File: src/rtl/clock_pkg.sv
// rtl/clock_pkg.sv - shared constants, types and BCD helper for the time display
package clock_pkg;

    localparam int NUM_DIGITS = 6;

    // Active-low segment patterns, bit order {g,f,e,d,c,b,a}
    localparam logic [6:0] SEG_0    = 7'b1000000;
    localparam logic [6:0] SEG_1    = 7'b1111001;
    localparam logic [6:0] SEG_2    = 7'b0100100;
    localparam logic [6:0] SEG_3    = 7'b0110000;
    localparam logic [6:0] SEG_4    = 7'b0011001;
    localparam logic [6:0] SEG_5    = 7'b0010010;
    localparam logic [6:0] SEG_6    = 7'b0000010;
    localparam logic [6:0] SEG_7    = 7'b1111000;
    localparam logic [6:0] SEG_8    = 7'b0000000;
    localparam logic [6:0] SEG_9    = 7'b0010000;
    localparam logic [6:0] SEG_DASH = 7'b0111111;
    localparam logic [6:0] SEG_OFF  = 7'b1111111;

    localparam logic [5:0] MAX_SEC  = 6'd59;
    localparam logic [5:0] MAX_MIN  = 6'd59;
    localparam logic [4:0] MAX_HOUR = 5'd23;

    typedef enum logic [1:0] {
        SOLID,
        BLINK_ON,
        BLINK_OFF
    } blink_state_t;

    typedef struct packed {
        logic [3:0] tens;
        logic [3:0] ones;
    } bcd_t;

    // Compare/subtract split of a 6-bit value into tens/ones (valid for 0..63)
    function automatic bcd_t bcd_split(input logic [5:0] v);
        bcd_t       res;
        logic [5:0] r;
        logic [3:0] t;
        r = v;
        t = 4'd0;
        if (r >= 6'd40) begin
            r = r - 6'd40;
            t = t + 4'd4;
        end
        if (r >= 6'd20) begin
            r = r - 6'd20;
            t = t + 4'd2;
        end
        if (r >= 6'd10) begin
            r = r - 6'd10;
            t = t + 4'd1;
        end
        res.tens = t;
        res.ones = r[3:0];
        return res;
    endfunction

endpackage

File: src/rtl/clock_time_display_if.sv
// rtl/clock_time_display_if.sv - time inputs and 7-segment outputs bundle
interface clock_time_display_if;
    logic [5:0] sec;
    logic [5:0] min;
    logic [4:0] hour;
    logic       alarm;
    logic [5:0] an;
    logic [6:0] seg;
    logic       dp;

    modport master (
        output sec, min, hour, alarm,
        input  an, seg, dp
    );

    modport slave (
        input  sec, min, hour, alarm,
        output an, seg, dp
    );
endinterface

File: src/rtl/clock_time_display_seg7_decode.sv
// rtl/clock_time_display_seg7_decode.sv - BCD digit or dash to active-low segment pattern
module seg7_decode
    import clock_pkg::*;
(
    input  logic [3:0] bcd,
    input  logic       dash,
    output logic [6:0] seg
);

    always_comb begin
        seg = SEG_OFF;
        if (dash) begin
            seg = SEG_DASH;
        end else begin
            case (bcd)
                4'd0:    seg = SEG_0;
                4'd1:    seg = SEG_1;
                4'd2:    seg = SEG_2;
                4'd3:    seg = SEG_3;
                4'd4:    seg = SEG_4;
                4'd5:    seg = SEG_5;
                4'd6:    seg = SEG_6;
                4'd7:    seg = SEG_7;
                4'd8:    seg = SEG_8;
                4'd9:    seg = SEG_9;
                default: seg = SEG_OFF;
            endcase
        end
    end

endmodule

File: src/rtl/clock_time_display.sv
// rtl/clock_time_display.sv - multiplexed HH.MM.SS 7-segment driver with frame snapshot and alarm blink
module clock_time_display
    import clock_pkg::*;
#(
    parameter int SCAN_DIV     = 1000,
    parameter int BLANK_CYC    = 16,
    parameter int BLINK_FRAMES = 100
) (
    input  logic                 clk,
    input  logic                 rst,
    clock_time_display_if.slave  bus
);

    localparam int PW = $clog2(SCAN_DIV + 1);
    localparam int CW = $clog2(BLINK_FRAMES + 1);

    logic [PW-1:0] presc;
    logic [2:0]    idx;
    logic [5:0]    snap_sec;
    logic [5:0]    snap_min;
    logic [4:0]    snap_hour;
    logic          terminal;
    logic          frame_wrap;

    assign terminal   = (presc == PW'(SCAN_DIV - 1));
    assign frame_wrap = terminal && (idx == 3'd5);

    // Time is only captured at the frame boundary so a frame never mixes old and new digits
    always_ff @(posedge clk) begin
        if (rst) begin
            presc     <= '0;
            idx       <= 3'd0;
            snap_sec  <= 6'd0;
            snap_min  <= 6'd0;
            snap_hour <= 5'd0;
        end else begin
            presc <= terminal ? '0 : presc + 1'b1;
            if (terminal) begin
                idx <= (idx == 3'd5) ? 3'd0 : idx + 3'd1;
            end
            if (frame_wrap) begin
                snap_sec  <= bus.sec;
                snap_min  <= bus.min;
                snap_hour <= bus.hour;
            end
        end
    end

    blink_state_t  state;
    blink_state_t  state_next;
    logic [CW-1:0] blink_cnt;
    logic [CW-1:0] blink_cnt_next;

    always_ff @(posedge clk) begin
        if (rst) begin
            state     <= SOLID;
            blink_cnt <= '0;
        end else begin
            state     <= state_next;
            blink_cnt <= blink_cnt_next;
        end
    end

    always_comb begin
        state_next     = state;
        blink_cnt_next = blink_cnt;
        if (!bus.alarm) begin
            state_next     = SOLID;
            blink_cnt_next = '0;
        end else begin
            if (state == SOLID) begin
                state_next = BLINK_ON;
            end
            if (frame_wrap) begin
                if (blink_cnt == CW'(BLINK_FRAMES - 1)) begin
                    blink_cnt_next = '0;
                    state_next     = (state == BLINK_OFF) ? BLINK_ON : BLINK_OFF;
                end else begin
                    blink_cnt_next = blink_cnt + 1'b1;
                end
            end
        end
    end

    bcd_t sec_bcd;
    bcd_t min_bcd;
    bcd_t hour_bcd;
    logic sec_bad;
    logic min_bad;
    logic hour_bad;
    logic [3:0] digit;
    logic       dash;
    logic [6:0] dec_seg;

    assign sec_bcd  = bcd_split(snap_sec);
    assign min_bcd  = bcd_split(snap_min);
    assign hour_bcd = bcd_split({1'b0, snap_hour});
    assign sec_bad  = (snap_sec > MAX_SEC);
    assign min_bad  = (snap_min > MAX_MIN);
    assign hour_bad = (snap_hour > MAX_HOUR);

    always_comb begin
        digit = 4'd0;
        dash  = 1'b0;
        case (idx)
            3'd0: begin digit = sec_bcd.ones;  dash = sec_bad;  end
            3'd1: begin digit = sec_bcd.tens;  dash = sec_bad;  end
            3'd2: begin digit = min_bcd.ones;  dash = min_bad;  end
            3'd3: begin digit = min_bcd.tens;  dash = min_bad;  end
            3'd4: begin digit = hour_bcd.ones; dash = hour_bad; end
            3'd5: begin digit = hour_bcd.tens; dash = hour_bad; end
            default: begin digit = 4'd0; dash = 1'b0; end
        endcase
    end

    seg7_decode u_decode (
        .bcd  (digit),
        .dash (dash),
        .seg  (dec_seg)
    );

    logic [5:0] an_r;
    logic [6:0] seg_r;
    logic       dp_r;

    always_ff @(posedge clk) begin
        if (rst) begin
            an_r  <= 6'h3F;
            seg_r <= SEG_OFF;
            dp_r  <= 1'b1;
        end else if ((presc < PW'(BLANK_CYC)) || (state == BLINK_OFF)) begin
            an_r  <= 6'h3F;
            seg_r <= SEG_OFF;
            dp_r  <= 1'b1;
        end else begin
            an_r  <= ~(6'd1 << idx);
            seg_r <= dec_seg;
            dp_r  <= !((idx == 3'd2) || (idx == 3'd4));
        end
    end

    assign bus.an  = an_r;
    assign bus.seg = seg_r;
    assign bus.dp  = dp_r;

endmodule

File: src/flat_wrapper.sv
// flat-port wrapper written by rule: the top's interface ports become plain ports
module clock_time_display_flat import clock_pkg::*;
#(
    parameter int SCAN_DIV     = 1000,
    parameter int BLANK_CYC    = 16,
    parameter int BLINK_FRAMES = 100
)
  (clk, rst, bus_sec, bus_min, bus_hour, bus_alarm, bus_an, bus_seg, bus_dp);
  clock_time_display_if bus_i ();
  input  logic clk;
  input  logic rst;
  input wire logic [$bits(bus_i.sec)-1:0] bus_sec;
  input wire logic [$bits(bus_i.min)-1:0] bus_min;
  input wire logic [$bits(bus_i.hour)-1:0] bus_hour;
  input wire logic [$bits(bus_i.alarm)-1:0] bus_alarm;
  output wire logic [$bits(bus_i.an)-1:0] bus_an;
  output wire logic [$bits(bus_i.seg)-1:0] bus_seg;
  output wire logic [$bits(bus_i.dp)-1:0] bus_dp;
  assign bus_i.sec = bus_sec;
  assign bus_i.min = bus_min;
  assign bus_i.hour = bus_hour;
  assign bus_i.alarm = bus_alarm;
  assign bus_an = bus_i.an;
  assign bus_seg = bus_i.seg;
  assign bus_dp = bus_i.dp;
  clock_time_display #(.SCAN_DIV(SCAN_DIV), .BLANK_CYC(BLANK_CYC), .BLINK_FRAMES(BLINK_FRAMES)) u_core (.clk(clk), .rst(rst), .bus(bus_i));
endmodule
File: config.mk
export PLATFORM = asap7
export DESIGN_NAME = clock_time_display_flat
export DESIGN_NICKNAME = d
export VERILOG_FILES = /design/src/rtl/clock_pkg.sv /design/src/rtl/clock_time_display_if.sv /design/src/rtl/clock_time_display_seg7_decode.sv /design/src/rtl/clock_time_display.sv /design/src/flat_wrapper.sv
export SDC_FILE = /design/constraint.sdc
export NUM_CORES = 1
export LEC_CHECK = 0
export BUFFER_PORTS_ARGS = -buffer_cell BUFx2_ASAP7_75t_R
export CORE_MARGIN = 2
export CORE_UTILIZATION = 54
export CORNER = TC
export CTS_CLUSTER_SIZE = 10
export DETAILED_ROUTE_END_ITERATION = 10
export GPL_ROUTABILITY_DRIVEN = 1
export GPL_TIMING_DRIVEN = 0
export PLACE_DENSITY = 0.82
export SKIP_LAST_GASP = 1
export SYNTH_ARGS = -nofsm -noshare
export SYNTH_HDL_FRONTEND = slang
export SYNTH_SLANG_ARGS = --single-unit
File: constraint.sdc
# times in ps, capacitances in fF
create_clock -name clk -period 400 [get_ports clk]
set_clock_uncertainty 20 [all_clocks]
set_input_delay 40 -clock clk [delete_from_list [all_inputs] [get_ports clk]]
set_output_delay 40 -clock clk [all_outputs]
set_load 0.5 [all_outputs]
==> results.toml, run 1 <==
[finish]
n_antenna_cell = 0
multi_input_area_um2 = 26.5
nFillCells = 417
drive_above_1_share = 0.432
num-nets-final = 468
seqCellArea_um2 = 15.5
finalInstanceArea_um2 = 53.7
synthToLayoutAreaGrowth_pct = 19.3

[drt]
m2Wirelength_um = 325
dr_wl_m4_um = 73
drcViolationCount = 0
vias = 3516
m3_length_um = 433
dr.pass1.iters = 4
vias_per_cell = 6.83
wirelength_um = 855
drt_iter0_drc = 107
antenna_left = 0
wl_per_cell_um = 1.66

[pwr]
power.share.switching = 0.221
p_leak_nw = 55.8
power_frac_comb = 0.055
power.clock.fraction = 0.363
ir_drop_uv = 2250
power.internal_w = 0.000210
switchingPower_w = 0.0000596
power_density_mw_per_mm2 = 5020
p_seq_frac = 0.581
total_power_w = 0.000270

[worst_setup_path]
arrival_ps = 422
crit_type = "reg2reg"
cp_slowest_stage_delay_ps = 67
startpoint_type = "flip-flop"
crit_path_end_kind = "flip-flop"
critPathMaxFanout = 6
cpMostUsedCell = "OR3x1"
critPathSlowestCell = "DFFHQNx1"
path_cells = "OR3x1, OR4x1, OR3x1, OR3x2, OR5x1, XOR2x2, AND3x2"
worstPathRequired_ps = 431

[logic_synthesis]
synth_cell_type_count = 32
synthTopCellsByCount = "53 x DFFHQNx1, 41 x NAND2x1, 39 x INVx1"
syn_avg_cell_area_um2 = 0.123
synthCells = 366
synth_warnings = 1
ys_seq_area_frac = 0.343
ys.flop_type = "DFFHQNx1"
ys_seq_elements = 53
synth_area_um2 = 45.0
postSynth.asyncResetShare = 0
yosysMostFrequentCell = "DFFHQNx1"
yosys.area.top_type_share = 0.343
syn_nets = 386
ys_top_cells_by_area = "DFFHQNx1 34%, NAND2x1 8.0%, OA211x2 7.8%, OR3x1 5.6%, AND3x1 4.1%"
yosys.area.top_type = "DFFHQNx1"

[floorplan]
die_h_um = 13.1
io_pins = 34
rows = 33
die_area_um2 = 172
initial_core_util = 0.557
die_width_um = 13.1
core_area_um2 = 80.8

[sta]
tightest_slew_ps = 60.5
hold_viol = 0
setup_viol = 0
rsz0062_at_grt = "no"
post-route-period-util = 0.978
min_period_ps = 391
worst_slew_margin_rel = 0.811
hold_ws_ps = 9.40
maxSlewViolCount = 0
fmax_mhz = 2560

[grt]
grt_max_degree = 18
grt_pass1_vias = 3161
track_usage = 0.0585
grt_pass1_wl_um = 1420
globalRouteOverflowTotal = 0

[clock_network]
cts_max_path_buffers = 2
cts_made_buffers = 5
clk_latency_ps = 62
htree_levels = 2
clock-sinks = 53
cts_tree = "done"
clockRootBuffer = "BUFx2"
clk_pin_slew_ps = 54

[hold_path]
hold_path_class = "in2reg"

[place]
io_buffers = 33
postPlaceCellArea_um2 = 49.3
gp_congestion = 0.570
place_hpwl_um = 637

[run]
maxCapViolCount = 0

[outcome]
status = "completed"
-- cells in the final DEF, fill, tap and decap left out, types with 3 or more instances in the layout --
master and count:
AND2x2 19, AND3x1 21, AND4x1 15, AO21x1 16
AO221x1 4, AOI21x1 4, BUFx2 95, BUFx3 3
DFFHQNx1 52, INVx1 39, NAND2x1 41, NAND3x1 3
NOR2x1 7, OA211x2 30, OA21x2 13, OAI21x1 6
OR2x2 10, OR3x1 28, OR4x1 12, XNOR2x2 4
XOR2x2 8
-- power groups by stage --
stage	combinational, W	sequential (W)	clock (W)
after floorplan	0.00000368	0.000164	0
after global placement	0.00000756	0.000164	0
after detailed placement	0.00000762	0.000164	0
after CTS	0.0000145	0.000157	0.0000980
after global routing	0.0000156	0.000157	0.000102
final	0.0000150	0.000157	0.0000980
-- through the flow --
step | util | setup TNS [ps] | instances | setup WS [ps]
after floorplan | - | 0 | 366 | 6.02
after global placement | 0.610 | -10.8 | 465 | -10.8
after detailed placement | 0.610 | -13.1 | 465 | -13.1
after CTS | 0.662 | 0 | 513 | 7.74
after global routing | 0.664 | 0 | 515 | 1.08
final | 0.664 | 0 | 515 | 8.89
-- metal layers --
metal  vias up  track usage  part of all wire
M5           0       0.0150             0.025
M4          24       0.0160             0.085
M2        1850        0.130              0.38
M1        1451            -                 -
M6           0            0                 0
M7           -            0                 0
M3         191        0.120              0.51
-- worst max-delay path, delay by kind of cell, from the launching register on --
| family | cells | cell delay (ps) |
|---|---|---|
| xor+xnor | 1 | 37 |
| simple gates | 6 | 255 |
| flops | 1 | 67 |
-- sequential cells by signal, summed over array words and instances, names as in the netlist --
signal,flops
u_core.blink_cnt,7
u_core.bus.an,6
u_core.bus.dp,1
u_core.bus.seg,7
u_core.idx,3
u_core.presc,10
u_core.snap_hour,5
u_core.snap_min,6
u_core.snap_sec,6
u_core.state,2
-- cell type report --
type,count,area share
plain buffers,18,0.0244
clock buffers,7,0.0171
clock inverters,1,0.00597
inverters,39,0.0318
multi-input cells,256,0.494
flip-flops and latches,53,0.288
well taps,66,0.0358
repair buffers,75,0.103
-- cells by family (layout without fill, tap and decap cells) --
group | Yosys count | in the layout | synth area share
xor gates and xnor gates | 13 | 13 | 0.0467
and+or+nand+nor | 162 | 162 | 0.332
DFF | 53 | 53 | 0.343
AOI/OAI and AO/OA | 81 | 81 | 0.210
buffers and inverters | 57 | 140 | 0.0671
-- path summary, 6_finish.rpt --
check                   from             endpoint  slack, ps  cells after the start
max          u_core.presc[2]  u_core.blink_cnt[6]          9                      7
min                bus_alarm  u_core.blink_cnt[1]          9                      4
max reg2reg  u_core.presc[2]  u_core.blink_cnt[6]          9                      7
min reg2reg  u_core.presc[2]      u_core.presc[2]         44                      2
-- timing repair --
action                                  in CTS  in global routing
hold endpoints to repair                    27                  2
endpoints found under the setup margin       1                  1
gates cloned                                 0                  0
resized for setup                            0                  2
pin swaps                                    1                  0
hold buffers                                37                  2
setup buffers                                3                  0
Power figures use the tool's default switching activity.
==> inputs of run 2 (changes only) <==
PLACE_DENSITY = 0.85   (was 0.82)
==> results.toml, run 2 (synthesis results as in run 1) <==
[finish]
nFillCells = 426
num-nets-final = 474
drive_above_1_share = 0.440
regMostFlops = "u_core.presc"
final_common_cell = "BUFx2"
largest_reg_flops = 10
synthToLayoutAreaGrowth_pct = 20.3
final_core_util = 0.669
n_antenna_cell = 0
layout_common_cells = "95 x BUFx2, 52 x DFFHQNx1, 41 x NAND2x1"

[worst_setup_path]
path_cells = "OR3x1, OR4x1, OR3x1, OR3x2, OR5x1, XOR2x2, AND3x2"
cpMostUsedCell = "OR3x1"
reg2reg_to = "u_core.blink_cnt[6]"
critPathMaxFanout = 6
path_delay_family = "simple AND/OR/NAND/NOR gates"
path_depth = 7
crit_path_end_kind = "flip-flop"
worstReg2RegStart = "u_core.presc[0]"
r2r_cells = 7
ff2ff_setup_slack_ps = 8
critPathSlowestCell = "DFFHQNx1"
crit_type = "reg2reg"
worstPathRequired_ps = 429
arrival_ps = 421
critPathBufInv = 0
startpoint_type = "flip-flop"
cp_slowest_stage_delay_ps = 65

[drt]
antenna_left = 0
wl_per_cell_um = 1.68
drt_iter0_drc = 96
dr.pass1.iters = 4
drcViolationCount = 0
vias = 3591
wirelength_um = 875
vias_per_cell = 6.89

[clock_network]
htree_levels = 2
cts_max_path_buffers = 2
cts_tree = "done"
clockRootBuffer = "BUFx2"
clock-sinks = 53
clk_pin_slew_ps = 52
clk_latency_ps = 62
cts_made_buffers = 5

[grt]
grt_max_degree = 18
globalRouteOverflowTotal = 0
grt_pass1_wl_um = 1460
track_usage = 0.0609
grt_pass1_vias = 3233

[hold_path]
hold_path_class = "in2reg"
min_to = "u_core.blink_cnt[5]"
hp-start = "bus_alarm"
min_delay_path_depth = 4

[sta]
min_period_ps = 392
fmax_mhz = 2550
post-route-period-util = 0.981
maxSlewViolCount = 0
hold_ws_ps = 14.5
worst_slew_margin_rel = 0.800
tightest_slew_ps = 64.1
rsz0062_at_grt = "no"
setup_ws_ps = 7.79
setup_viol = 0
hold_viol = 0

[outcome]
status = "completed"

[pwr]
power.share.switching = 0.213
ir_drop_uv = 1700
p_leak_nw = 57.2
power_frac_comb = 0.056
switchingPower_w = 0.0000586
power_density_mw_per_mm2 = 5070
power.clock.fraction = 0.373
power.internal_w = 0.000216
p_seq_frac = 0.571

[place]
pre_cts_ws_ps = -15.6
place_hpwl_um = 639
gp_congestion = 0.591
io_buffers = 33

[floorplan]
die_area_um2 = 172
die_width_um = 13.1
rows = 33
initial_core_util = 0.557
io_pins = 34
die_h_um = 13.1
core_area_um2 = 80.8

[run]
maxCapViolCount = 0
## run 2: how the worst max path moves through the flow
| stage | slack (ps) | from | end |
|---|---|---|---|
| 6_report | 8 | u_core.presc[0] | u_core.blink_cnt[6] |
| 5_1_grt | 0.7 | u_core.presc[0] | u_core.blink_cnt[6] |
| 4_1_cts | 4 | u_core.idx[2] | u_core.blink_cnt[6] |
| 3_5_place_dp | -16 | u_core.presc[0] | u_core.blink_cnt[6] |
| 3_3_place_gp | -12 | u_core.presc[0] | u_core.blink_cnt[6] |
| 2_1_floorplan | 6 | u_core.presc[0] | u_core.blink_cnt[6] |
## run 2: worst register-to-register path, stage by stage (launching register included)
cell and delay, ps:
DFFHQNx1 65, OR3x1 44, OR4x1 47, OR3x1 37, OR3x2 46, OR5x1 56, XOR2x2 37, AND3x2 27
## run 2: through the flow
stage | instances | setup TNS (ps) | power [W] | area [µm²]
2_1_floorplan | 366 | 0 | 0.000168 | 45.0
3_3_place_gp | 465 | -11.8 | 0.000172 | 49.3
3_5_place_dp | 465 | -15.6 | 0.000172 | 49.3
4_1_cts | 517 | 0 | 0.000275 | 53.8
5_1_grt | 521 | 0 | 0.000280 | 54.1
6_report | 521 | 0 | 0.000274 | 54.1
## run 2: timing repair
item | in CTS | in global routing
setup buffers | 8 | 1
endpoints found under the setup margin | 1 | 1
hold endpoints to repair | 26 | 3
pin swaps | 1 | 0
gates resized for setup | 0 | 2
hold buffers | 36 | 3
## run 2: final cells by class
cell class | instances | area, µm² | area share
multi-input combinational | 256 | 26.5 | 0.490
sequential | 53 | 15.5 | 0.286
timing repair buffer | 81 | 6.04 | 0.112
tap | 66 | 1.92 | 0.0356
inverter | 39 | 1.71 | 0.0315
buffer | 18 | 1.31 | 0.0243
clock buffer | 7 | 1.01 | 0.0186
clock inverter | 1 | 0.117 | 0.00216
## run 2: routing by layer
metal / GRT usage / routed length, µm
M2: 0.128 / 331
M6: 0 / 0
M5: 0.0159 / 25
M4: 0.0151 / 63
M3: 0.133 / 454
M7: 0 / 0
## run 2: power groups by stage
stage / combinational (W) / sequential, W / clock, W
6_report: 0.0000154 / 0.000157 / 0.000103
5_1_grt: 0.0000161 / 0.000157 / 0.000108
4_1_cts: 0.0000146 / 0.000157 / 0.000104
3_5_place_dp: 0.00000759 / 0.000164 / 0
3_3_place_gp: 0.00000746 / 0.000164 / 0
2_1_floorplan: 0.00000368 / 0.000164 / 0
